This design was run with modified .lib files in place of the original ASAP7 PDK's. Gate delays, capacitances and power were changed (see the excerpt below), so these are not the results of the original ASAP7. The PDK's .lef, .gds and wire RC files are unchanged.

## config.mk

```make
export PLATFORM = asap7
export DESIGN_NAME = lz_hist_arb
export DESIGN_NICKNAME = d
export VERILOG_FILES = /design/src/rtl/lz_hist_arb.sv
export SDC_FILE = /design/constraint.sdc
export NUM_CORES = 1
export LEC_CHECK = 0
export ABC_AREA = 1
export BUFFER_PORTS_ARGS = -buffer_cell BUFx2_ASAP7_75t_R
export CELL_PAD_IN_SITES_DETAIL_PLACEMENT = 1
export CELL_PAD_IN_SITES_GLOBAL_PLACEMENT = 2
export CORE_MARGIN = 0.5
export CORE_UTILIZATION = 40
export CORNER = TC
export CTS_BUF_LIST = BUFx4_ASAP7_75t_R BUFx8_ASAP7_75t_R BUFx16f_ASAP7_75t_R
export DETAILED_ROUTE_END_ITERATION = 6
export GPL_TIMING_DRIVEN = 0
export PLACE_DENSITY = 0.92
export SETUP_SLACK_MARGIN = 50.0
export SLEW_MARGIN = 15
export SYNTH_ARGS = -nofsm -noshare
export SYNTH_HDL_FRONTEND = slang
export SYNTH_SLANG_ARGS = --single-unit
export TC_NLDM_LIB_FILES = /design/modified/asap7sc7p5t_AO_RVT_TT_nldm_211120.lib /design/modified/asap7sc7p5t_INVBUF_RVT_TT_nldm_220122.lib /design/modified/asap7sc7p5t_OA_RVT_TT_nldm_211120.lib /design/modified/asap7sc7p5t_SIMPLE_RVT_TT_nldm_211120.lib /design/modified/asap7sc7p5t_SEQ_RVT_TT_nldm_220123.lib
```

## constraint.sdc

```tcl
# times in ps, capacitances in fF
create_clock -name clk -period 610 [get_ports clk]
set_input_delay 122 -clock clk [delete_from_list [all_inputs] [get_ports clk]]
set_output_delay 122 -clock clk [all_outputs]
set_load 0.5 [all_outputs]
```

## src/rtl/lz_hist_arb.sv

```systemverilog
// History SRAM arbiter for the LZ copy engine: buffers writes in a small FIFO,
// prioritises reads with a bounded streak. Optional macro LZ_HIST_FWD_EN forwards hazard reads.
module lz_hist_arb #(
    parameter int AW           = 9,
    parameter int DW           = 4,
    parameter int WB_DEPTH     = 4,
    parameter int RD_BURST_MAX = 8
) (
    input  logic                      clk,
    input  logic                      rst_n,
    input  logic                      en,
    input  logic                      wr_vld,
    output logic                      wr_rdy,
    input  logic [AW-1:0]             wr_addr,
    input  logic [DW-1:0]             wr_data,
    input  logic                      rd_req,
    input  logic [AW-1:0]             rd_addr,
    output logic                      rd_gnt,
    output logic [DW-1:0]             rd_data,
    output logic                      rd_data_vld,
    output logic                      mem_ce,
    output logic                      mem_we,
    output logic [AW-1:0]             mem_addr,
    output logic [DW-1:0]             mem_wdata,
    input  logic [DW-1:0]             mem_rdata,
    output logic [$clog2(WB_DEPTH):0] wb_level,
    output logic                      busy
);
    localparam int PW = $clog2(WB_DEPTH);
    localparam int LW = PW + 1;
    localparam int SW = $clog2(RD_BURST_MAX + 1);
    localparam logic [LW-1:0] FULL_LVL   = LW'(WB_DEPTH);
    localparam logic [SW-1:0] STREAK_MAX = SW'(RD_BURST_MAX);

    logic [AW-1:0] wb_addr_q [WB_DEPTH];
    logic [AW-1:0] wb_addr_d [WB_DEPTH];
    logic [DW-1:0] wb_data_q [WB_DEPTH];
    logic [DW-1:0] wb_data_d [WB_DEPTH];
    logic [PW-1:0] rd_ptr_q, rd_ptr_d, wr_ptr_q, wr_ptr_d;
    logic [LW-1:0] count_q, count_d;
    logic [SW-1:0] streak_q, streak_d;
    logic          rd_vld_q, rd_vld_d;
    logic [DW-1:0] rd_hold_q, rd_hold_d;
    logic          mem_we_q, mem_we_d;
    logic [AW-1:0] mem_addr_q, mem_addr_d;
    logic [DW-1:0] mem_wdata_q, mem_wdata_d;
`ifdef LZ_HIST_FWD_EN
    logic          rd_fwd_q, rd_fwd_d;
    logic [DW-1:0] fwd_data_q, fwd_data_d;
    logic          fwd_s;
    logic [DW-1:0] fwd_val_s;
`endif
    logic live_s, full_s, nonempty_s, hit_s, drain_s, sram_rd_s, gnt_s, push_s;

    assign live_s     = en & rst_n;
    assign full_s     = (count_q == FULL_LVL);
    assign nonempty_s = (count_q != {LW{1'b0}});
    assign push_s     = wr_vld & wr_rdy;
    assign wr_rdy     = live_s & ~full_s;
    assign rd_gnt     = gnt_s;
    assign rd_data_vld = live_s & rd_vld_q;
    assign wb_level   = live_s ? count_q : {LW{1'b0}};
    assign busy       = live_s & (nonempty_s | rd_vld_q);

    // Hazard scan over entries present at cycle start; later (younger) matches win.
    always_comb begin
        logic [PW-1:0] idx;
        logic          match;
        idx   = rd_ptr_q;
        match = 1'b0;
        hit_s = 1'b0;
`ifdef LZ_HIST_FWD_EN
        fwd_val_s = {DW{1'b0}};
`endif
        for (int i = 0; i < WB_DEPTH; i++) begin
            idx   = rd_ptr_q + PW'(i);
            match = (LW'(i) < count_q) && (wb_addr_q[idx] == rd_addr);
            hit_s = hit_s | match;
`ifdef LZ_HIST_FWD_EN
            fwd_val_s = match ? wb_data_q[idx] : fwd_val_s;
`endif
        end
    end

    // Slot arbitration: forced drain, clean read, hazard handling, idle drain.
    always_comb begin
        drain_s   = 1'b0;
        sram_rd_s = 1'b0;
        gnt_s     = 1'b0;
`ifdef LZ_HIST_FWD_EN
        fwd_s     = 1'b0;
`endif
        if (!live_s) begin
            drain_s = 1'b0;
        end else if (full_s || (nonempty_s && (streak_q == STREAK_MAX))) begin
            drain_s = 1'b1;
        end else if (rd_req && !hit_s) begin
            gnt_s     = 1'b1;
            sram_rd_s = 1'b1;
        end else if (rd_req) begin
`ifdef LZ_HIST_FWD_EN
            gnt_s   = 1'b1;
            fwd_s   = 1'b1;
`endif
            drain_s = 1'b1;
        end else if (nonempty_s) begin
            drain_s = 1'b1;
        end else begin
            drain_s = 1'b0;
        end
    end

    // SRAM port; address/data/we hold their last values when idle.
    always_comb begin
        mem_ce    = drain_s | sram_rd_s;
        mem_we    = mem_we_q;
        mem_addr  = mem_addr_q;
        mem_wdata = mem_wdata_q;
        if (!live_s) begin
            mem_we    = 1'b0;
            mem_addr  = {AW{1'b0}};
            mem_wdata = {DW{1'b0}};
        end else if (drain_s) begin
            mem_we    = 1'b1;
            mem_addr  = wb_addr_q[rd_ptr_q];
            mem_wdata = wb_data_q[rd_ptr_q];
        end else if (sram_rd_s) begin
            mem_we   = 1'b0;
            mem_addr = rd_addr;
        end else begin
            mem_we = mem_we_q;
        end
    end

    // Read return mux with hold of the last delivered value.
    always_comb begin
        if (!live_s) begin
            rd_data = {DW{1'b0}};
        end else if (rd_vld_q) begin
`ifdef LZ_HIST_FWD_EN
            rd_data = rd_fwd_q ? fwd_data_q : mem_rdata;
`else
            rd_data = mem_rdata;
`endif
        end else begin
            rd_data = rd_hold_q;
        end
    end

    // Next-state for buffer, streak and read pipeline.
    always_comb begin
        wb_addr_d   = wb_addr_q;
        wb_data_d   = wb_data_q;
        rd_ptr_d    = rd_ptr_q;
        wr_ptr_d    = wr_ptr_q;
        count_d     = count_q;
        streak_d    = streak_q;
        rd_vld_d    = gnt_s;
        rd_hold_d   = rd_data;
        mem_we_d    = mem_we;
        mem_addr_d  = mem_addr;
        mem_wdata_d = mem_wdata;
`ifdef LZ_HIST_FWD_EN
        rd_fwd_d    = fwd_s;
        fwd_data_d  = fwd_s ? fwd_val_s : fwd_data_q;
`endif
        if (!live_s) begin
            rd_ptr_d = {PW{1'b0}};
            wr_ptr_d = {PW{1'b0}};
            count_d  = {LW{1'b0}};
            streak_d = {SW{1'b0}};
`ifdef LZ_HIST_FWD_EN
            fwd_data_d = {DW{1'b0}};
`endif
        end else begin
            if (push_s) begin
                wb_addr_d[wr_ptr_q] = wr_addr;
                wb_data_d[wr_ptr_q] = wr_data;
                wr_ptr_d            = wr_ptr_q + PW'(1);
            end else begin
                wr_ptr_d = wr_ptr_q;
            end
            if (drain_s) begin
                rd_ptr_d = rd_ptr_q + PW'(1);
            end else begin
                rd_ptr_d = rd_ptr_q;
            end
            case ({push_s, drain_s})
                2'b10:   count_d = count_q + LW'(1);
                2'b01:   count_d = count_q - LW'(1);
                default: count_d = count_q;
            endcase
            if (drain_s || !nonempty_s) begin
                streak_d = {SW{1'b0}};
            end else if (sram_rd_s && (streak_q != STREAK_MAX)) begin
                streak_d = streak_q + SW'(1);
            end else begin
                streak_d = streak_q;
            end
        end
    end

    // State registers.
    always_ff @(posedge clk or negedge rst_n) begin
        if (!rst_n) begin
            for (int i = 0; i < WB_DEPTH; i++) begin
                wb_addr_q[i] <= {AW{1'b0}};
                wb_data_q[i] <= {DW{1'b0}};
            end
            rd_ptr_q    <= {PW{1'b0}};
            wr_ptr_q    <= {PW{1'b0}};
            count_q     <= {LW{1'b0}};
            streak_q    <= {SW{1'b0}};
            rd_vld_q    <= 1'b0;
            rd_hold_q   <= {DW{1'b0}};
            mem_we_q    <= 1'b0;
            mem_addr_q  <= {AW{1'b0}};
            mem_wdata_q <= {DW{1'b0}};
`ifdef LZ_HIST_FWD_EN
            rd_fwd_q    <= 1'b0;
            fwd_data_q  <= {DW{1'b0}};
`endif
        end else begin
            wb_addr_q   <= wb_addr_d;
            wb_data_q   <= wb_data_d;
            rd_ptr_q    <= rd_ptr_d;
            wr_ptr_q    <= wr_ptr_d;
            count_q     <= count_d;
            streak_q    <= streak_d;
            rd_vld_q    <= rd_vld_d;
            rd_hold_q   <= rd_hold_d;
            mem_we_q    <= mem_we_d;
            mem_addr_q  <= mem_addr_d;
            mem_wdata_q <= mem_wdata_d;
`ifdef LZ_HIST_FWD_EN
            rd_fwd_q    <= rd_fwd_d;
            fwd_data_q  <= fwd_data_d;
`endif
        end
    end
endmodule

```

## asap7_excerpts/config.mk

```make
# Some lines of asap7/config.mk
# The design's config.mk overrides what is set with ?=.
export DONT_USE_CELLS          = *x1p*_ASAP7* *xp*_ASAP7*
export DONT_USE_CELLS          += SDF* ICG*
export IO_PLACER_H             ?= M4
export IO_PLACER_V             ?= M5
export MIN_ROUTING_LAYER       ?= M2
export MIN_CLK_ROUTING_LAYER   ?= M4
export MAX_ROUTING_LAYER       ?= M7
```

## asap7_excerpts/tech.lef

```lef
# Some lines of asap7/lef/asap7_tech_1x_201209.lef
LAYER M1
  TYPE ROUTING ;
  DIRECTION VERTICAL ;
  PITCH 0.036 ;
  WIDTH 0.018 ;
END M1
LAYER M2
  TYPE ROUTING ;
  DIRECTION HORIZONTAL ;
  WIDTH 0.018 ;
  PITCH 0.045 0.036 ;
END M2
LAYER M3
  TYPE ROUTING ;
  DIRECTION VERTICAL ;
  PITCH 0.036 ;
  WIDTH 0.018 ;
END M3
LAYER M4
  TYPE ROUTING ;
  DIRECTION HORIZONTAL ;
  PITCH 0.048 ;
  WIDTH 0.024 ;
END M4
LAYER M5
  TYPE ROUTING ;
  DIRECTION VERTICAL ;
  PITCH 0.048 ;
  WIDTH 0.024 ;
END M5
LAYER M6
  TYPE ROUTING ;
  DIRECTION HORIZONTAL ;
  PITCH 0.064 ;
  WIDTH 0.032 ;
END M6
LAYER M7
  TYPE ROUTING ;
  DIRECTION VERTICAL ;
  PITCH 0.064 ;
  WIDTH 0.032 ;
  TYPE ROUTING ;
  DIRECTION VERTICAL ;
END M7
# Some lines of asap7/lef/asap7sc7p5t_28_R_1x_220121a.lef
SITE asap7sc7p5t
  CLASS CORE ;
  SIZE 0.054 BY 0.270 ;
END asap7sc7p5t
```

## asap7_excerpts/setRC.tcl

```tcl
# Some lines of asap7/setRC.tcl
# kohm/um and fF/um, for estimates until the routed wires are extracted.
set_layer_rc -layer M2 -resistance 4.62311E-02 -capacitance 1.84542E-01
set_layer_rc -layer M3 -resistance 3.63251E-02 -capacitance 1.53955E-01
set_layer_rc -layer M4 -resistance 2.03083E-02 -capacitance 1.89434E-01
set_layer_rc -layer M5 -resistance 1.93005E-02 -capacitance 1.71593E-01
set_layer_rc -layer M6 -resistance 1.18619E-02 -capacitance 1.76146E-01
set_layer_rc -layer M7 -resistance 1.25311E-02 -capacitance 1.47030E-01
set_wire_rc -signal -resistance 3.23151E-02 -capacitance 1.73323E-01
set_wire_rc -clock -resistance 5.13971E-02 -capacitance 1.44549E-01
```

## asap7_excerpts/modified/cells.lib

```liberty
/* modified .lib (not the original values) */
/* Excerpt of the modified library that the flow read. It holds, for a selection of cell families,
   the type with the most total area after synthesis of the first run. It also covers part of the
   worst setup path after layout of the first run. Delay tables are given for some arcs of that
   path, cut to the rows and columns near its slews and loads. Further tables are examples, with
   their first few index points only. Units and nominal conditions, the same in each file, are given
   once. Everything else is left out. */
/* /design/modified/asap7sc7p5t_AO_RVT_TT_nldm_211120.lib (modified) */
library (asap7sc7p5t_AO_RVT_TT_nldm_211120) {
  delay_model : table_lookup;
  capacitive_load_unit (1,ff);
  leakage_power_unit : "1pW";
  time_unit : "1ps";
  voltage_unit : "1V";
  nom_voltage : 0.7;
  lu_table_template (delay_template_7x7_x1) {
    variable_1 : input_net_transition;
    variable_2 : total_output_net_capacitance;
  }
  cell (AO21x1_ASAP7_75t_R) {
    area : 0.08748;
    leakage_power () {
      value : 112.84;
    }
    pin (Y) {
      direction : output;
      function : "(A1 * A2) + (B)";
    }
    pin (A1) {
      direction : input;
      capacitance : 0.533784;
      rise_capacitance : 0.533784;
      fall_capacitance : 0.52558;
    }
    pin (A2) {
      direction : input;
      capacitance : 0.547219;
      rise_capacitance : 0.547219;
      fall_capacitance : 0.546826;
    }
    pin (B) {
      direction : input;
      capacitance : 0.547908;
      rise_capacitance : 0.54193;
      fall_capacitance : 0.547908;
    }
  }
  cell (AOI21x1_ASAP7_75t_R) {
    area : 0.11664;
    pin (Y) {
      direction : output;
      function : "(!A1 * !B) + (!A2 * !B)";
      timing () {
        related_pin : "A2";
        timing_sense : negative_unate;
        timing_type : combinational;
        cell_rise (delay_template_7x7_x1) {
          index_1 ("20, 40");
          index_2 ("0.72, 1.44");
          values ( \
            "16.0926, 19.5735", \
            "20.1511, 24.346" \
          );
        }
      }
    }
    pin (A1) {
      direction : input;
      capacitance : 1.06802;
      rise_capacitance : 1.05488;
      fall_capacitance : 1.06802;
    }
    pin (A2) {
      direction : input;
      capacitance : 0.924757;
      rise_capacitance : 0.924757;
      fall_capacitance : 0.923966;
    }
    pin (B) {
      direction : input;
      capacitance : 1.089;
      rise_capacitance : 1.089;
      fall_capacitance : 1.0871;
    }
  }
}
/* /design/modified/asap7sc7p5t_INVBUF_RVT_TT_nldm_220122.lib (modified) */
library (asap7sc7p5t_INVBUF_RVT_TT_nldm_211120) {
  lu_table_template (delay_template_7x7_x1) {
    variable_1 : input_net_transition;
    variable_2 : total_output_net_capacitance;
  }
  cell (BUFx2_ASAP7_75t_R) {
    area : 0.0729;
    leakage_power () {
      value : 99.591;
    }
    pin (Y) {
      direction : output;
      function : "A";
    }
    pin (A) {
      direction : input;
      capacitance : 0.55565;
      rise_capacitance : 0.55565;
      fall_capacitance : 0.555599;
    }
  }
  cell (BUFx6f_ASAP7_75t_R) {
    area : 0.1458;
    pin (Y) {
      direction : output;
      function : "A";
      timing () {
        related_pin : "A";
        timing_sense : positive_unate;
        timing_type : combinational;
        cell_rise (delay_template_7x7_x1) {
          index_1 ("10, 20, 40, 80");
          index_2 ("5.76, 11.52");
          values ( \
            "19.2131, 23.5569", \
            "22.5748, 26.9006", \
            "27.7345, 32.1078", \
            "34.7862, 39.2355" \
          );
        }
      }
    }
    pin (A) {
      direction : input;
      capacitance : 1.25098;
      rise_capacitance : 1.24976;
      fall_capacitance : 1.25098;
    }
  }
  cell (INVx1_ASAP7_75t_R) {
    area : 0.04374;
    leakage_power () {
      value : 30.1837;
    }
    pin (Y) {
      direction : output;
      function : "!A";
    }
    pin (A) {
      direction : input;
      capacitance : 0.595131;
      rise_capacitance : 0.595131;
      fall_capacitance : 0.594861;
    }
  }
  cell (INVx8_ASAP7_75t_R) {
    area : 0.1458;
    pin (Y) {
      direction : output;
      function : "!A";
      timing () {
        related_pin : "A";
        timing_sense : negative_unate;
        timing_type : combinational;
        cell_fall (delay_template_7x7_x1) {
          index_1 ("10, 20, 40");
          index_2 ("5.76, 11.52");
          values ( \
            "11.6854, 15.6476", \
            "15.219, 20.3895", \
            "19.853, 27.0296" \
          );
        }
      }
    }
    pin (A) {
      direction : input;
      capacitance : 4.42615;
      rise_capacitance : 4.42615;
      fall_capacitance : 4.42356;
    }
  }
}
/* /design/modified/asap7sc7p5t_OA_RVT_TT_nldm_211120.lib (modified) */
library (asap7sc7p5t_OA_RVT_TT_nldm_211120) {
  lu_table_template (delay_template_7x7_x1) {
    variable_1 : input_net_transition;
    variable_2 : total_output_net_capacitance;
  }
  power_lut_template (power_template_7x7_x1) {
    variable_1 : input_transition_time;
    variable_2 : total_output_net_capacitance;
  }
  cell (OAI21x1_ASAP7_75t_R) {
    area : 0.11664;
    leakage_power () {
      value : 114.87;
    }
    pin (Y) {
      direction : output;
      function : "(!A1 * !A2) + (!B)";
      timing () {
        related_pin : "A2";
        timing_sense : negative_unate;
        timing_type : combinational;
        cell_rise (delay_template_7x7_x1) {
          index_1 ("5, 10");
          index_2 ("1.44, 2.88, 5.76");
          values ( \
            "11.7198, 16.729, 26.657", \
            "12.9361, 17.963, 27.9171" \
          );
        }
      }
      internal_power () {
        related_pin : "B";
        when : "(!A1 * A2)";
        rise_power (power_template_7x7_x1) {
          index_1 ("5, 10, 20");
          index_2 ("0.72, 1.44, 2.88");
          values ( \
            "0.265212, 0.268061, 0.272638", \
            "0.257487, 0.262646, 0.264521", \
            "0.25413, 0.255638, 0.261585" \
          );
        }
      }
    }
    pin (A1) {
      direction : input;
      capacitance : 0.856548;
      rise_capacitance : 0.856548;
      fall_capacitance : 0.844729;
    }
    pin (A2) {
      direction : input;
      capacitance : 0.733423;
      rise_capacitance : 0.733423;
      fall_capacitance : 0.733365;
    }
    pin (B) {
      direction : input;
      capacitance : 0.963031;
      rise_capacitance : 0.961384;
      fall_capacitance : 0.963031;
    }
  }
}
/* /design/modified/asap7sc7p5t_SIMPLE_RVT_TT_nldm_211120.lib (modified) */
library (asap7sc7p5t_SIMPLE_RVT_TT_nldm_211120) {
  lu_table_template (delay_template_7x7_x1) {
    variable_1 : input_net_transition;
    variable_2 : total_output_net_capacitance;
  }
  power_lut_template (power_template_7x7_x1) {
    variable_1 : input_transition_time;
    variable_2 : total_output_net_capacitance;
  }
  cell (AND2x2_ASAP7_75t_R) {
    area : 0.08748;
    leakage_power () {
      value : 98.8588;
    }
    pin (Y) {
      direction : output;
      function : "(A * B)";
      timing () {
        related_pin : "B";
        timing_sense : positive_unate;
        timing_type : combinational;
        cell_fall (delay_template_7x7_x1) {
          index_1 ("10, 20, 40");
          index_2 ("1.44, 2.88, 5.76");
          values ( \
            "17.8002, 20.4762, 25.0299", \
            "20.9603, 23.619, 28.1852", \
            "26.516, 29.2669, 33.8191" \
          );
        }
      }
      internal_power () {
        related_pin : "B";
        rise_power (power_template_7x7_x1) {
          index_1 ("5, 10, 20");
          index_2 ("1.44, 2.88, 5.76");
          values ( \
            "0.0945524, 0.098833, 0.103216", \
            "0.0927261, 0.0969597, 0.101443", \
            "0.0894364, 0.0918934, 0.0958036" \
          );
        }
      }
    }
    pin (A) {
      direction : input;
      capacitance : 0.463993;
      rise_capacitance : 0.463993;
      fall_capacitance : 0.451299;
    }
    pin (B) {
      direction : input;
      capacitance : 0.505269;
      rise_capacitance : 0.504984;
      fall_capacitance : 0.505269;
    }
  }
  cell (NAND2x1_ASAP7_75t_R) {
    area : 0.08748;
    leakage_power () {
      value : 56.566;
    }
    pin (Y) {
      direction : output;
      function : "(!A) + (!B)";
      timing () {
        related_pin : "A";
        timing_sense : negative_unate;
        timing_type : combinational;
        cell_rise (delay_template_7x7_x1) {
          index_1 ("5, 10");
          index_2 ("0.72, 1.44");
          values ( \
            "16.7071, 21.4795", \
            "19.4689, 24.3979" \
          );
        }
      }
    }
    pin (A) {
      direction : input;
      capacitance : 1.04959;
      rise_capacitance : 1.04959;
      fall_capacitance : 1.01121;
    }
    pin (B) {
      direction : input;
      capacitance : 1.04975;
      rise_capacitance : 1.04817;
      fall_capacitance : 1.04975;
    }
  }
  cell (NOR2x1_ASAP7_75t_R) {
    area : 0.08748;
    leakage_power () {
      value : 50.0583;
    }
    pin (Y) {
      direction : output;
      function : "(!A * !B)";
    }
    pin (A) {
      direction : input;
      capacitance : 0.831129;
      rise_capacitance : 0.799907;
      fall_capacitance : 0.831129;
    }
    pin (B) {
      direction : input;
      capacitance : 0.844259;
      rise_capacitance : 0.844259;
      fall_capacitance : 0.842209;
    }
  }
  cell (NOR2x2_ASAP7_75t_R) {
    area : 0.1458;
    pin (Y) {
      direction : output;
      function : "(!A * !B)";
      timing () {
        related_pin : "B";
        timing_sense : negative_unate;
        timing_type : combinational;
        cell_fall (delay_template_7x7_x1) {
          index_1 ("5, 10, 20, 40");
          index_2 ("1.44, 2.88, 5.76");
          values ( \
            "11.6709, 15.4257, 22.8331", \
            "14.1281, 17.9096, 25.4106", \
            "18.1779, 23.0153, 30.8256", \
            "23.7439, 30.4019, 40.5679" \
          );
        }
      }
    }
    pin (A) {
      direction : input;
      capacitance : 1.60256;
      rise_capacitance : 1.54599;
      fall_capacitance : 1.60256;
    }
    pin (B) {
      direction : input;
      capacitance : 1.70219;
      rise_capacitance : 1.70219;
      fall_capacitance : 1.69612;
    }
  }
  cell (OR3x1_ASAP7_75t_R) {
    area : 0.08748;
    leakage_power () {
      value : 83.9685;
    }
    pin (Y) {
      direction : output;
      function : "(A) + (B) + (C)";
      timing () {
        related_pin : "B";
        timing_sense : positive_unate;
        timing_type : combinational;
        cell_fall (delay_template_7x7_x1) {
          index_1 ("20, 40");
          index_2 ("1.44, 2.88, 5.76");
          values ( \
            "38.6996, 45.3461, 56.876", \
            "43.7665, 50.4675, 62.0349" \
          );
        }
      }
    }
    pin (A) {
      direction : input;
      capacitance : 0.431802;
      rise_capacitance : 0.431802;
      fall_capacitance : 0.430271;
    }
    pin (B) {
      direction : input;
      capacitance : 0.403735;
      rise_capacitance : 0.395472;
      fall_capacitance : 0.403735;
    }
    pin (C) {
      direction : input;
      capacitance : 0.403944;
      rise_capacitance : 0.39491;
      fall_capacitance : 0.403944;
    }
  }
  cell (TIEHIx1_ASAP7_75t_R) {
    area : 0.04374;
    leakage_power () {
      value : 0.482258;
    }
    pin (H) {
      direction : output;
      function : "1";
    }
  }
  cell (XOR2x2_ASAP7_75t_R) {
    area : 0.16038;
    leakage_power () {
      value : 244.081;
    }
    pin (Y) {
      direction : output;
      function : "(A * !B) + (!A * B)";
      timing () {
        related_pin : "A";
        timing_sense : positive_unate;
        timing_type : combinational;
        when : "!B";
        cell_rise (delay_template_7x7_x1) {
          index_1 ("5, 10");
          index_2 ("1.44, 2.88");
          values ( \
            "23.9652, 28.0296", \
            "25.2202, 29.2818" \
          );
        }
      }
    }
    pin (A) {
      direction : input;
      capacitance : 0.782711;
      rise_capacitance : 0.713275;
      fall_capacitance : 0.782711;
    }
    pin (B) {
      direction : input;
      capacitance : 0.826226;
      rise_capacitance : 0.826226;
      fall_capacitance : 0.819686;
    }
  }
}
/* /design/modified/asap7sc7p5t_SEQ_RVT_TT_nldm_220123.lib (modified) */
library (asap7sc7p5t_SEQ_RVT_TT_nldm_220123) {
  lu_table_template (delay_template_7x7) {
    variable_1 : input_net_transition;
    variable_2 : total_output_net_capacitance;
  }
  power_lut_template (passive_power_template_7x1) {
    variable_1 : input_transition_time;
  }
  cell (DFFASRHQNx1_ASAP7_75t_R) {
    area : 0.37908;
    leakage_power () {
      value : 354.923;
    }
    pin (QN) {
      direction : output;
      function : "IQN";
      timing () {
        related_pin : "CLK";
        timing_sense : non_unate;
        timing_type : rising_edge;
        cell_rise (delay_template_7x7) {
          index_1 ("20, 40");
          index_2 ("1.44, 2.88, 5.76");
          values ( \
            "52.3331, 59.5798, 71.5674", \
            "57.0618, 64.3178, 76.3088" \
          );
        }
      }
    }
    pin (CLK) {
      direction : input;
      capacitance : 0.356432;
      rise_capacitance : 0.356432;
      fall_capacitance : 0.355044;
      internal_power () {
        when : "(!D * !RESETN * !SETN * !QN)";
        rise_power (passive_power_template_7x1) {
          index_1 ("5, 10");
          values ( \
            "0.232302, 0.229774" \
          );
        }
      }
    }
    pin (D) {
      direction : input;
      capacitance : 0.432493;
      rise_capacitance : 0.432493;
      fall_capacitance : 0.430241;
    }
    pin (RESETN) {
      direction : input;
      capacitance : 0.569638;
      rise_capacitance : 0.569638;
      fall_capacitance : 0.567739;
    }
    pin (SETN) {
      direction : input;
      capacitance : 0.831176;
      rise_capacitance : 0.829475;
      fall_capacitance : 0.831176;
    }
    ff (IQN,IQNN) {
      clear : "!SETN";
      clocked_on : "CLK";
      next_state : "!D";
      preset : "!RESETN";
    }
  }
}
```

The following results are with the modified .lib, not the original.
* The excerpt's cells in the synthesized netlist of the first run
Instances and area:
- DFFASRHQNx1 | number 82, area of all instances 31.085 µm²
- AND2x2 | number 144, area of all instances 12.597 µm²
- OAI21x1 | number 106, area of all instances 12.364 µm²
- NOR2x1 | number 66, area of all instances 5.774 µm²
- AO21x1 | number 60, area of all instances 5.249 µm²
- INVx1 | number 78, area of all instances 3.412 µm²
- NAND2x1 | number 33, area of all instances 2.887 µm²
- AOI21x1 | number 21, area of all instances 2.449 µm²
- BUFx2 | number 31, area of all instances 2.260 µm²
- OR3x1 | number 17, area of all instances 1.487 µm²
- XOR2x2 | number 8, area of all instances 1.283 µm²
- BUFx6f | number 4, area of all instances 0.583 µm²
- NOR2x2 | number 1, area of all instances 0.146 µm²
- TIEHIx1 | number 1, area of all instances 0.044 µm²
- other types (16) | number 153, area of all instances 15.542 µm²
- total | number 805, area of all instances 97.161 µm²

* Slew, load and delay along the final worst setup path of the first run
Extracted parasitics: loads include the wires, and delays are computed at the effective capacitance, not at the whole load.
Launch: path kind register to output, launch clock arrival 67.7 ps
Arcs:
- DFFASRHQNx1 | pins CLK to QN, edge in and out rise to rise, wire delay to the input 0.0 ps, slew at the input 28.8 ps, output load 4.06 fF, arc delay 66.2 ps, arrival at the output 133.9 ps
- BUFx6f | pins A to Y, edge in and out rise to rise, wire delay to the input 0.9 ps, slew at the input 43.5 ps, output load 9.48 fF, arc delay 30.8 ps, arrival at the output 165.6 ps
- BUFx12f | pins A to Y, edge in and out rise to rise, wire delay to the input 0.9 ps, slew at the input 20.4 ps, output load 17.31 fF, arc delay 24.7 ps, arrival at the output 191.1 ps
- BUFx12f | pins A to Y, edge in and out rise to rise, wire delay to the input 0.8 ps, slew at the input 20.6 ps, output load 8.84 fF, arc delay 21.6 ps, arrival at the output 213.6 ps
- NOR2x2 | pins B to Y, edge in and out rise to fall, wire delay to the input 1.6 ps, slew at the input 13.7 ps, output load 1.03 fF, arc delay 14.4 ps, arrival at the output 229.6 ps
- OR3x1 | pins B to Y, edge in and out fall to fall, wire delay to the input 0.1 ps, slew at the input 25.0 ps, output load 1.76 fF, arc delay 41.4 ps, arrival at the output 271.0 ps
- AOI21x1 | pins A2 to Y, edge in and out fall to rise, wire delay to the input 0.2 ps, slew at the input 21.8 ps, output load 1.08 fF, arc delay 18.2 ps, arrival at the output 289.4 ps
- NOR2x1 | pins B to Y, edge in and out rise to fall, wire delay to the input 0.1 ps, slew at the input 30.5 ps, output load 1.16 fF, arc delay 24.4 ps, arrival at the output 313.9 ps
- AND2x2 | pins B to Y, edge in and out fall to fall, wire delay to the input 0.2 ps, slew at the input 24.6 ps, output load 1.23 fF, arc delay 21.8 ps, arrival at the output 335.9 ps
- INVx2 | pins A to Y, edge in and out fall to rise, wire delay to the input 0.1 ps, slew at the input 8.0 ps, output load 0.87 fF, arc delay 9.8 ps, arrival at the output 345.8 ps
- OAI22x1 | pins A1 to Y, edge in and out rise to fall, wire delay to the input 0.1 ps, slew at the input 9.4 ps, output load 2.64 fF, arc delay 14.4 ps, arrival at the output 360.3 ps
- NOR2x2 | pins A to Y, edge in and out fall to rise, wire delay to the input 0.2 ps, slew at the input 22.2 ps, output load 1.44 fF, arc delay 21.0 ps, arrival at the output 381.4 ps
- AND3x1 | pins A to Y, edge in and out rise to rise, wire delay to the input 0.1 ps, slew at the input 22.6 ps, output load 1.32 fF, arc delay 25.6 ps, arrival at the output 407.1 ps
- BUFx6f | pins A to Y, edge in and out rise to rise, wire delay to the input 0.1 ps, slew at the input 15.9 ps, output load 10.46 fF, arc delay 23.7 ps, arrival at the output 430.8 ps
- INVx8 | pins A to Y, edge in and out rise to fall, wire delay to the input 2.3 ps, slew at the input 22.8 ps, output load 4.00 fF, arc delay 14.0 ps, arrival at the output 447.1 ps
- AND2x2 | pins B to Y, edge in and out fall to fall, wire delay to the input 0.8 ps, slew at the input 14.7 ps, output load 0.92 fF, arc delay 18.3 ps, arrival at the output 466.2 ps
- OAI21x1 | pins A2 to Y, edge in and out fall to rise, wire delay to the input 0.1 ps, slew at the input 7.1 ps, output load 1.74 fF, arc delay 13.3 ps, arrival at the output 479.5 ps
- BUFx3 | pins A to Y, edge in and out rise to rise, wire delay to the input 0.1 ps, slew at the input 20.6 ps, output load 0.58 fF, arc delay 19.5 ps, arrival at the output 499.2 ps
At the end point: arrival time 499.2 ps, required time 488.0 ps, slack -11.2 ps

The following results are with the modified .lib, not the original.
==> summary.txt, run 1 <==
Timing
  – RSZ-0062 raised after global routing: true
  – Finish-stage setup viols: 12
  – Fin. max-slew vios: 0
  – Slew margin rel.: 48.4%
  – Min cycle time layout: roughly 620 ps
  – Fin. Hold Viols: 0
  – Clock skew: 4.32 ps
  – Fmax: between 1500 and 2000 MHz
  – Min Hold Slack: 43.2 ps
  – Slew @ Worst Pin: 165 ps
  – TNS Setup: -98.0 ps
  – Setup ws final: -11.2 ps
  – Fin crit share: 102%

Placement
  – Post-DP HPWL: 1920 µm
  – GP Congestion: 0.566
  – Port-buffer cells: just under 50
  – Inst Count DP: 1051

Setup path
  – Startpoint Class: register
  – Reg-to-reg endpoint: count_q[1]$_DFFE_PN0P_
  – Cells on worst reg2reg path: 17
  – End of the critical path: mem_addr[7]
  – Data arrival time of the worst path: 499 ps
  – Register-to-register setup slack: 173 ps
  – Crit. Startpoint: rd_ptr_q[0]$_DFFE_PN0P_
  – CP Capture Type: primary output
  – Critical path class: reg -> out
  – CP required: 488 ps
  – Worst R2R Start: rd_ptr_q[1]$_DFFE_PN0P_
  – Maximum fanout along the worst path: 6

Clocking
  – CTS Sinks: 82
  – Worst-Skew Late Latency: 68 ps
  – Max Buffers Root-to-Sink: 2
  – Hold buffers post-CTS: 0
  – H-tree depth: 3
  – Clock tree from TritonCTS: done
  – Root Buffer: BUFx4
  – Worst-path clk slew: 32 ps
  – Num CTS Buffers: 9

Synthesis
  – YS warnings: 1
  – Syn Inst Count: 805
  – Post-Syn Area: 97.2 µm²
  – Post-synthesis compound-gate area fraction: 29.8%
  – Simple-gate area share of the yosys netlist: about 28%
  – Adder-cell share of the synthesized area: 0%
  – Top FF cell, synth: DFFASRHQNx1
  – Library cells used by synthesis: 30
  – Seq/Total Area, Yosys: 32.0%
  – XOR/XNOR share of the synthesized area: under 10%
  – Yosys reg bits: just over 80
  – Synthesized area per cell: roughly 0.12 µm²
  – Combinational family with the most area after synthesis: compound AO/OA/AOI/OAI gates
  – Asr flop ratio synth: 100%

Routing
  – M3 WL: 1300 µm
  – Total number of vias: 7520
  – Antenna viol nets, final: 0
  – Routed length per placed instance: 2.35 µm
  – M4 WL: about 180 µm
  – Post-Route WL: 2550 µm
  – Vias per cell: 6.92
  – DRT iter0 DRCs: 110
  – # DRC: 0
  – M2 WL: between 1000 and 1500 µm
  – DR pass1 iterations: 3

Power
  – Leakage: between 80 and 90 nW
  – VDD IR max: 1380 µV
  – Pwr Total: around 440 µW
  – Pwr Density: roughly 3800 nW/µm²

Floorplanning
  – Die ar.: 275 µm²
  – Die H: 16.6 µm
  – Core Rows: 57
  – Starting Density: 40.7%
  – Core Box Area: approximately 240 µm²
  – Num ports: 57
  – Chip width: around 17 µm

Finish
  – Antenna cells: 0
  – Footprint of the multi-input gates: approximately 60 µm²
  – Final std cells w/o fill: 1087
  – Share of post-route cells with drive strength above 1: 40.4%
  – Fill count: 1695
  – Synth-to-Final Area Change: 20.8%
  – Register area: 31.1 µm²
  – Final-stage net count: between 900 and 1000

Status
  – Failing checks: setup timing
  – Outcome: finished, violations left

Hold path
  – Worst min-delay path class: reg -> reg

Global routing
  – Total Routing Usage GR: 11.3%
  – Largest net degree at the start of global routing: 45
  – First-pass GRT wire length: around 3900 µm
  – Via count of the first global-routing pass: 7058
  – Grt total ovfl: 0

Job
  – Max-cap violations: 0
[layout by cell type (no fill, tap or decap), types with 41 or more instances in the layout]
| master | instances |
|---|---|
| OA21x2 | 60 |
| INVx1 | 74 |
| DFFASRHQNx1 | 82 |
| TIEHIx1 | 82 |
| BUFx2 | 58 |
| AO21x1 | 60 |
| AND3x1 | 41 |
| AND2x2 | 142 |
| NOR2x1 | 48 |
| OAI21x1 | 106 |
[repair_timing]
action / 4_1_cts / 5_1_grt
resized for setup: 94 / 30
endpoints found under the setup margin: 16 / 16
setup buffers: 12 / 1
pin swaps: 19 / 12
gates cloned: 4 / 3
[worst max-delay path, cell delays in order (launching register included)]
cell and delay (ps):
DFFASRHQNx1 66, BUFx6f 31, BUFx12f 25, BUFx12f 22, NOR2x2 14, OR3x1 41
AOI21x1 18, NOR2x1 24, AND2x2 22, INVx2 10, OAI22x1 14, NOR2x2 21
AND3x1 26, BUFx6f 24, INVx8 14, AND2x2 18, OAI21x1 13, BUFx3 20
[layer usage]
layer | vias up | share of wire [%] | GRT usage (%)
M1 | 2872 | - | -
M2 | 4300 | 41 | 27.5
M3 | 321 | 51 | 23.5
M4 | 27 | 6.9 | 1.90
M5 | 0 | 1.2 | 1.91
M6 | 0 | 0 | 0
M7 | - | 0 | 0
[cell type report]
cell class | instances | share of cell area [%]
clock buffer | 10 | 1.06
timing repair inverter | 2 | 0.162
inverter | 85 | 3.68
tie | 82 | 3.06
sequential | 82 | 26.5
multi-input combinational | 584 | 50.1
timing repair buffer | 69 | 5.70
clock inverter | 6 | 1.27
tap | 114 | 2.83
buffer | 53 | 5.68
[synth_stat cells (2+ instances only)]
library cell	n	area share (%)
AND4x1	2	0.21
XOR2x2	8	1.3
AOI21x1	21	2.5
OA211x2	4	0.48
INVx1	78	3.5
DFFASRHQNx1	82	32
OAI22x1	14	2.1
NOR2x1	66	5.9
NAND2x1	33	3.0
INVx2	4	0.24
AND3x1	41	3.7
BUFx2	31	2.3
AND2x2	144	13
BUFx6f	4	0.60
OAI21x1	106	13
OA21x2	60	6.3
OR3x1	17	1.5
OR2x2	3	0.27
BUFx3	17	1.5
AO21x1	60	5.4
[where the power goes]
group | total (mW) | switching, mW | internal, mW
Combinational | 0.207 | 0.117 | 0.0895
Clock | 0.0950 | 0.0633 | 0.0317
Sequential | 0.142 | 0.0189 | 0.123
Total | 0.443 | 0.200 | 0.244
[metrics by stage]
| step | worst slack, ps | utilization (%) | cell area [µm²] |
|---|---|---|---|
| 2_1_floorplan | 88.4 | - | 101 |
| 3_3_place_gp | -41.8 | 45.1 | 108 |
| 3_5_place_dp | 13.2 | 45.4 | 108 |
| 4_1_cts | -8.85 | 48.3 | 115 |
| 5_1_grt | -31.0 | 49.2 | 117 |
| 6_report | -11.2 | 49.2 | 117 |
[flip-flops by register name, summed over array words and instances (netlist names)]
register / flops
wr_ptr_q: 2
rd_vld_q: 1
mem_addr_q: 9
streak_q: 4
wb_data_q: 16
mem_wdata_q: 4
rd_ptr_q: 2
rd_hold_q: 4
mem_we_q: 1
wb_addr_q: 36
count_q: 3
[worst min path at each step]
stage	startpoint	endpoint	slack, ps	cells after the start
finish	mem_wdata_q[1]$_DFF_PN0_	mem_wdata_q[1]$_DFF_PN0_	43	1
global route	mem_wdata_q[1]$_DFF_PN0_	mem_wdata_q[1]$_DFF_PN0_	46	1
CTS	mem_wdata_q[1]$_DFF_PN0_	mem_wdata_q[1]$_DFF_PN0_	43	1
detailed placement	mem_wdata_q[1]$_DFF_PN0_	mem_wdata_q[1]$_DFF_PN0_	44	1
global placement	mem_wdata_q[1]$_DFF_PN0_	mem_wdata_q[1]$_DFF_PN0_	44	1
floorplan	mem_wdata_q[0]$_DFF_PN0_	mem_wdata_q[0]$_DFF_PN0_	43	1
[cells by family after synthesis]
| group | after synthesis |
|---|---|
| buffers and inverters | 138 |
| AOI/OAI and AO/OA | 267 |
| xor gates and xnor gates | 9 |
| other | 1 |
| DFF | 82 |
| and+or+nand+nor | 308 |
No activity file was read; power rests on OpenSTA's default activity.
==> run 2, diff against run 1 <==
- MAX_ROUTING_LAYER: default -> M5
- SLEW_MARGIN: 15 -> 20
The following results are with the modified .lib, not the original.
==> summary.txt, run 2 (synthesis results as in run 1) <==
Status
  – Outcome: finished, violations left
  – Failing checks: setup timing

Routing
  – DR pass1 iterations: 3 (unchanged)
  – Vias per cell: 6.86 (-0.87%)
  – # DRC: 0 (unchanged)
  – Antenna viol nets, final: 0 (unchanged)
  – DRT iter0 DRCs: 81 (-26%)
  – Total number of vias: 7489 (-0.41%)
  – Routed length per placed instance: 2.35 µm (about the same)
  – Post-Route WL: 2560 µm (+0.51%)

Clocking
  – Hold buffers post-CTS: 0 (unchanged)
  – Clock tree from TritonCTS: done
  – Num CTS Buffers: 9 (unchanged)
  – H-tree depth: 3 (unchanged)
  – CTS Sinks: 82 (unchanged)
  – Max Buffers Root-to-Sink: 2 (unchanged)
  – Worst-Skew Late Latency: 70 ps (about the same)
  – Root Buffer: BUFx4
  – Worst-path clk slew: 32 ps (about the same)

Timing
  – Fin crit share: 103% (+0.66 points)
  – Finish-stage setup viols: 11 (-1)
  – Fin. max-slew vios: 0 (unchanged)
  – Setup ws final: -15.3 ps (-4.05 ps)
  – Clock skew: 5.20 ps (+0.884 ps)
  – RSZ-0062 raised after global routing: true
  – Fmax: 1600 MHz (-0.65%)
  – Slew @ Worst Pin: 164 ps (-1.42 ps)
  – Min cycle time layout: 625 ps (+4.05 ps)
  – Fin. Hold Viols: 0 (unchanged)
  – Slew margin rel.: 48.9% (+0.44 points)

Setup path
  – Maximum fanout along the worst path: 6 (unchanged)
  – Data arrival time of the worst path: 503 ps (+4 ps)
  – Startpoint Class: register
  – CP Capture Type: primary output
  – CP required: 488 ps (about the same)
  – Critical path class: reg -> out

Finish
  – Commonest non-fill, non-tap cells in the layout: AND2x2, OAI21x1, DFFASRHQNx1, TIEHIx1, INVx1
  – Biggest register: wb_addr_q
  – Antenna cells: 0 (unchanged)
  – Max reg flops: 36 (unchanged)
  – Final core occ: 49.2% (about the same)
  – Synth-to-Final Area Change: 20.8% (about the same)
  – Top Registers: wb_addr_q x36, wb_data_q x16, mem_addr_q x9
  – Share of post-route cells with drive strength above 1: 40.2% (-0.21 points)
  – Final-stage net count: 1004 (+0.50%)
  – Commonest non-fill, non-tap cell in the layout: AND2x2

Floorplanning
  – Starting Density: 40.7% (unchanged)
  – Chip width: 16.6 µm (unchanged)
  – Die ar.: 275 µm² (unchanged)
  – Core Box Area: 239 µm² (unchanged)
  – Die H: 16.6 µm (unchanged)
  – Num ports: 57 (unchanged)
  – Core Rows: 57 (unchanged)

Global routing
  – Total Routing Usage GR: 14.8% (+3.5 points)
  – Via count of the first global-routing pass: 7177 (+1.7%)
  – First-pass GRT wire length: 3930 µm (+0.95%)
  – Largest net degree at the start of global routing: 33 (-27%)
  – Grt total ovfl: 0 (unchanged)

Placement
  – Port-buffer cells: 49 (unchanged)
  – Setup WS pre-CTS: 13.7 ps (+0.466 ps)
  – Post-DP HPWL: 1940 µm (+0.91%)
  – GP Congestion: 0.613 (+8.4%)

Job
  – Max-cap violations: 0 (unchanged)

Power
  – Leakage: 85.1 nW (-0.37%)
  – Pwr Total: 445 µW (+0.39%)
  – Pwr Density: 3790 nW/µm² (+0.36%)
  – VDD IR max: 1090 µV (-21%)

Hold path
  – Worst min-delay path class: reg -> reg
## run 2: changes by cell type in the layout (fill, tap and decap cells not counted), moves of 2 or more
| cell | before | now |
|---|---|---|
| AND2x4 | 2 | 14 |
| BUFx12f | 11 | 5 |
| BUFx6f | 17 | 21 |
| INVx5 | 3 | 0 |
| NOR2x2 | 19 | 13 |
| BUFx3 | 29 | 36 |
| AND2x2 | 142 | 130 |
| INVx6 | 0 | 2 |
| NOR2x1 | 48 | 54 |
## run 2: what timing repair did
action / in CTS / in global routing
setup buffers: 14 / 6
endpoints found under the setup margin: 16 / 16
resized for setup: 90 / 35
pin swaps: 29 / 31
cloned: 2 / 3
## run 2: where the power goes
group	total [mW]	internal [mW]	leakage (nW)	switching, mW
logic	0.208	0.0897	66.8	0.118
clock network	0.0958	0.0317	1.63	0.0641
registers	0.142	0.123	16.6	0.0190
## run 2: through the flow
step | hold slack, ps | TNS, ps | instance area, µm² | cells
final | 43.2 | -138 | 117 | 1092
after global routing | 45.7 | -379 | 117 | 1092
after CTS | 43.5 | -69.4 | 115 | 1083
after detailed placement | 44.2 | 0 | 108 | 1051
after global placement | 43.8 | -942 | 108 | 1049
after floorplan | 43.2 | 0 | 101 | 886
## run 2: path summary, 6_finish.rpt
kind,start,endpoint,slack [ps],cells after the start
worst min-delay path,mem_wdata_q[1]$_DFF_PN0_,mem_wdata_q[1]$_DFF_PN0_,43,1
worst min register to register,mem_wdata_q[1]$_DFF_PN0_,mem_wdata_q[1]$_DFF_PN0_,43,1
max in group asynchronous,rst_n,wb_addr_q[14]$_DFFE_PN0P_,478,2
worst max register to register,rd_ptr_q[0]$_DFFE_PN0P_,count_q[1]$_DFFE_PN0P_,153,17
worst max-delay path,rd_ptr_q[0]$_DFFE_PN0P_,mem_addr[7],-15,17
min in group asynchronous,rst_n,mem_we_q$_DFF_PN0_,57,1
## run 2: area by class of cell
cell class                 count  area (µm²)
clock buffer                  10        1.24
inverter                      85        4.37
fill                        1686         121
clock inverter                 6        1.49
multi-input combinational    584        59.1
tie                           82        3.59
timing repair buffer          74        7.09
sequential                    82        31.1
tap                          114        3.32
timing repair inverter         2       0.233
buffer                        53        5.85
## run 2: per-layer routing
layer	vias to the layer above	GRT usage, %	wire (µm)
M2	4258	27.6	1070
M6	0	-	0
M4	29	2.04	162
M5	0	1.95	33
M7	-	-	0
M3	320	23.6	1300
M1	2882	-	-
## run 2: critical path: stages (launching register included)
cell and delay, ps:
DFFASRHQNx1 67, BUFx6f 32, BUFx12f 24, BUFx12f 20, AND2x4 16, OR3x1 37, AOI21x1 18, NOR2x1 28
AND2x2 23, INVx2 10, OAI22x1 15, NOR2x2 20, AND3x1 26, BUFx6f 25, INVx8 16, AND2x4 19
OAI21x1 13, BUFx3 20
==> run 3, diff against run 2 <==
- CORE_ASPECT_RATIO: default -> 1.4
- SKIP_LAST_GASP: default -> 1
The following results are with the modified .lib, not the original.
==> summary.txt, run 3 (synthesis results as in run 1) <==
Status
  – Outcome: finished, violations left
  – Failing checks: setup timing

Floorplanning
  – Die ar.: 276 µm² (+0.17%)
  – Core Rows: 68 (+19%)
  – Die H: 19.4 µm (+17%)
  – Num ports: 57 (unchanged)
  – Starting Density: 40.3% (-0.41 points)
  – Chip width: 14.2 µm (-15%)
  – Core Box Area: 241 µm² (+1.0%)

Placement
  – Inst Count DP: 1071 (+1.9%)
  – Setup WS pre-CTS: 10.7 ps (-2.98 ps)
  – GP Congestion: 0.615 (+0.31%)
  – Post-DP HPWL: 1930 µm (-0.61%)
  – Port-buffer cells: 49 (unchanged)

Setup path
  – Startpoint Class: register
  – Data arrival time of the worst path: 494 ps (-9 ps)
  – Critical path class: reg -> out
  – CP Capture Type: primary output
  – Maximum fanout along the worst path: 5 (-1)
  – CP required: 488 ps (about the same)

Timing
  – Min Hold Slack: 43.6 ps (+0.433 ps)
  – Fin crit share: 101% (-1.5 points)
  – Slew margin rel.: 50.8% (+1.9 points)
  – Finish-stage setup viols: 11 (unchanged)
  – Setup ws final: -6.21 ps (+9.05 ps)
  – Min cycle time layout: 616 ps (-9.05 ps)
  – Fin. max-slew vios: 0 (unchanged)
  – RSZ-0062 raised after global routing: true
  – Slew @ Worst Pin: 157 ps (-6.21 ps)
  – Fmax: 1620 MHz (+1.5%)
  – Clock skew: 5.19 ps (-0.0126 ps)
  – Fin. Hold Viols: 0 (unchanged)

Clocking
  – Hold buffers post-CTS: 0 (unchanged)
  – Clock tree from TritonCTS: done
  – CTS Sinks: 82 (unchanged)
  – Max Buffers Root-to-Sink: 2 (unchanged)
  – Root Buffer: BUFx4
  – H-tree depth: 3 (unchanged)
  – Worst-path clk slew: 24 ps (-8 ps)
  – Worst-Skew Late Latency: 68 ps (-2 ps)
  – Num CTS Buffers: 9 (unchanged)

Routing
  – Post-Route WL: 2420 µm (-5.7%)
  – M2 WL: 866 µm (-19%)
  – DRT iter0 DRCs: 135 (+67%)
  – Total number of vias: 7317 (-2.3%)
  – M4 WL: 110 µm (-32%)
  – Vias per cell: 6.60 (-3.8%)
  – Antenna viol nets, final: 0 (unchanged)
  – DR pass1 iterations: 4 (+1)
  – M3 WL: 1370 µm (+5.7%)
  – # DRC: 0 (unchanged)
  – Routed length per placed instance: 2.18 µm (-7.1%)

Finish
  – Final-stage net count: 1000 (-0.40%)
  – Top Registers: wb_addr_q x36, wb_data_q x16, mem_addr_q x9
  – Footprint of the multi-input gates: 58.3 µm² (-1.3%)
  – Biggest register: wb_addr_q
  – Register area: 31.1 µm² (unchanged)
  – Fill count: 1703 (+1.0%)
  – Commonest non-fill, non-tap cell in the layout: AND2x2
  – Max reg flops: 36 (unchanged)
  – Share of post-route cells with drive strength above 1: 39.2% (-1.0 points)
  – Synth-to-Final Area Change: 18.4%
  – Antenna cells: 0 (unchanged)
  – Commonest non-fill, non-tap cells in the layout: AND2x2, OAI21x1, DFFASRHQNx1, TIEHIx1, INVx1
  – Final std cells w/o fill: 1109 (+1.6%)

Global routing
  – Largest net degree at the start of global routing: 85 (+160%)
  – Grt total ovfl: 0 (unchanged)
  – Via count of the first global-routing pass: 7019 (-2.2%)
  – Total Routing Usage GR: 14.4% (-0.38 points)
  – First-pass GRT wire length: 3720 µm (-5.4%)

Power
  – VDD IR max: 1260 µV (+15%)
  – Leakage: 81.9 nW (-3.8%)
  – Pwr Density: 3710 nW/µm² (-2.2%)

Job
  – Max-cap violations: 0 (unchanged)

Hold path
  – Worst min-delay path class: reg -> reg
## run 3: area by class of cell
cell class	instances	share of cell area, %
Multi-Input combinational cell	584	50.7
Sequential cell	82	27.0
Timing Repair Buffer	70	5.41
Buffer	53	4.64
Inverter	85	3.90
Tap cell	136	3.45
Tie cell	82	3.12
Clock buffer	11	1.36
Clock inverter	4	0.253
Timing Repair inverter	2	0.165
## run 3: worst max-delay path: stages (launching register included)
cell and delay (ps):
DFFASRHQNx1 54, BUFx3 28, XNOR2x2 43, BUFx6f 22
BUFx3 22, NOR2x1 19, NOR2x1 20, XOR2x2 37
AND2x2 18, INVx2 10, OAI22x1 18, NOR2x2 23
AND3x1 20, BUFx6f 22, INVx8 18, AND2x4 18
OAI21x1 10, BUFx3 20
## run 3: final timing paths
kind,start,endpoint,cells past startpoint,slack [ps]
hold reg to reg,mem_wdata_q[2]$_DFF_PN0_,mem_wdata_q[2]$_DFF_PN0_,1,44
hold / removal,mem_wdata_q[2]$_DFF_PN0_,mem_wdata_q[2]$_DFF_PN0_,1,44
max in group asynchronous,rst_n,mem_addr_q[2]$_DFF_PN0_,3,468
setup / recovery,rd_ptr_q[0]$_DFFE_PN0P_,mem_addr[6],17,-6
setup reg to reg,rd_ptr_q[0]$_DFFE_PN0P_,count_q[1]$_DFFE_PN0P_,18,181
min in group asynchronous,rst_n,wb_data_q[2]$_DFFE_PN0P_,1,48
## run 3: routing by layer
metal  GRT usage, %  vias up  share of wire [%]
M1                -     2873                  -
M2             23.0     4163                 36
M3             25.4      237                 57
M4             1.73       44                4.6
M5             2.96        0                2.8
M6                -        0                  0
M7                -        -                  0
## run 3: timing repair
| action | CTS | global route |
|---|---|---|
| setup buffers | 12 | 3 |
| resized for setup | 58 | 20 |
| pin swaps | 13 | 20 |
| cloned | 6 | 0 |
| endpoints found under the setup margin | 16 | 16 |
## run 3: stage by stage
step | power (mW) | TNS (ps) | cell area (µm²) | utilization, %
6_report | 0.427 | -44.0 | 115 | 47.8
5_1_grt | 0.446 | -303 | 115 | 47.8
4_1_cts | 0.425 | -61.1 | 113 | 47.0
3_5_place_dp | 0.326 | 0 | 108 | 44.9
3_3_place_gp | 0.324 | -574 | 108 | 44.9
2_1_floorplan | 0.290 | 0 | 101 | -
## run 3: power breakdown
| group | total [mW] | internal [mW] | switching [mW] |
|---|---|---|---|
| clock | 0.0891 | 0.0364 | 0.0527 |
| combinational | 0.198 | 0.0842 | 0.113 |
| sequential | 0.140 | 0.123 | 0.0173 |
| total | 0.427 | 0.243 | 0.183 |
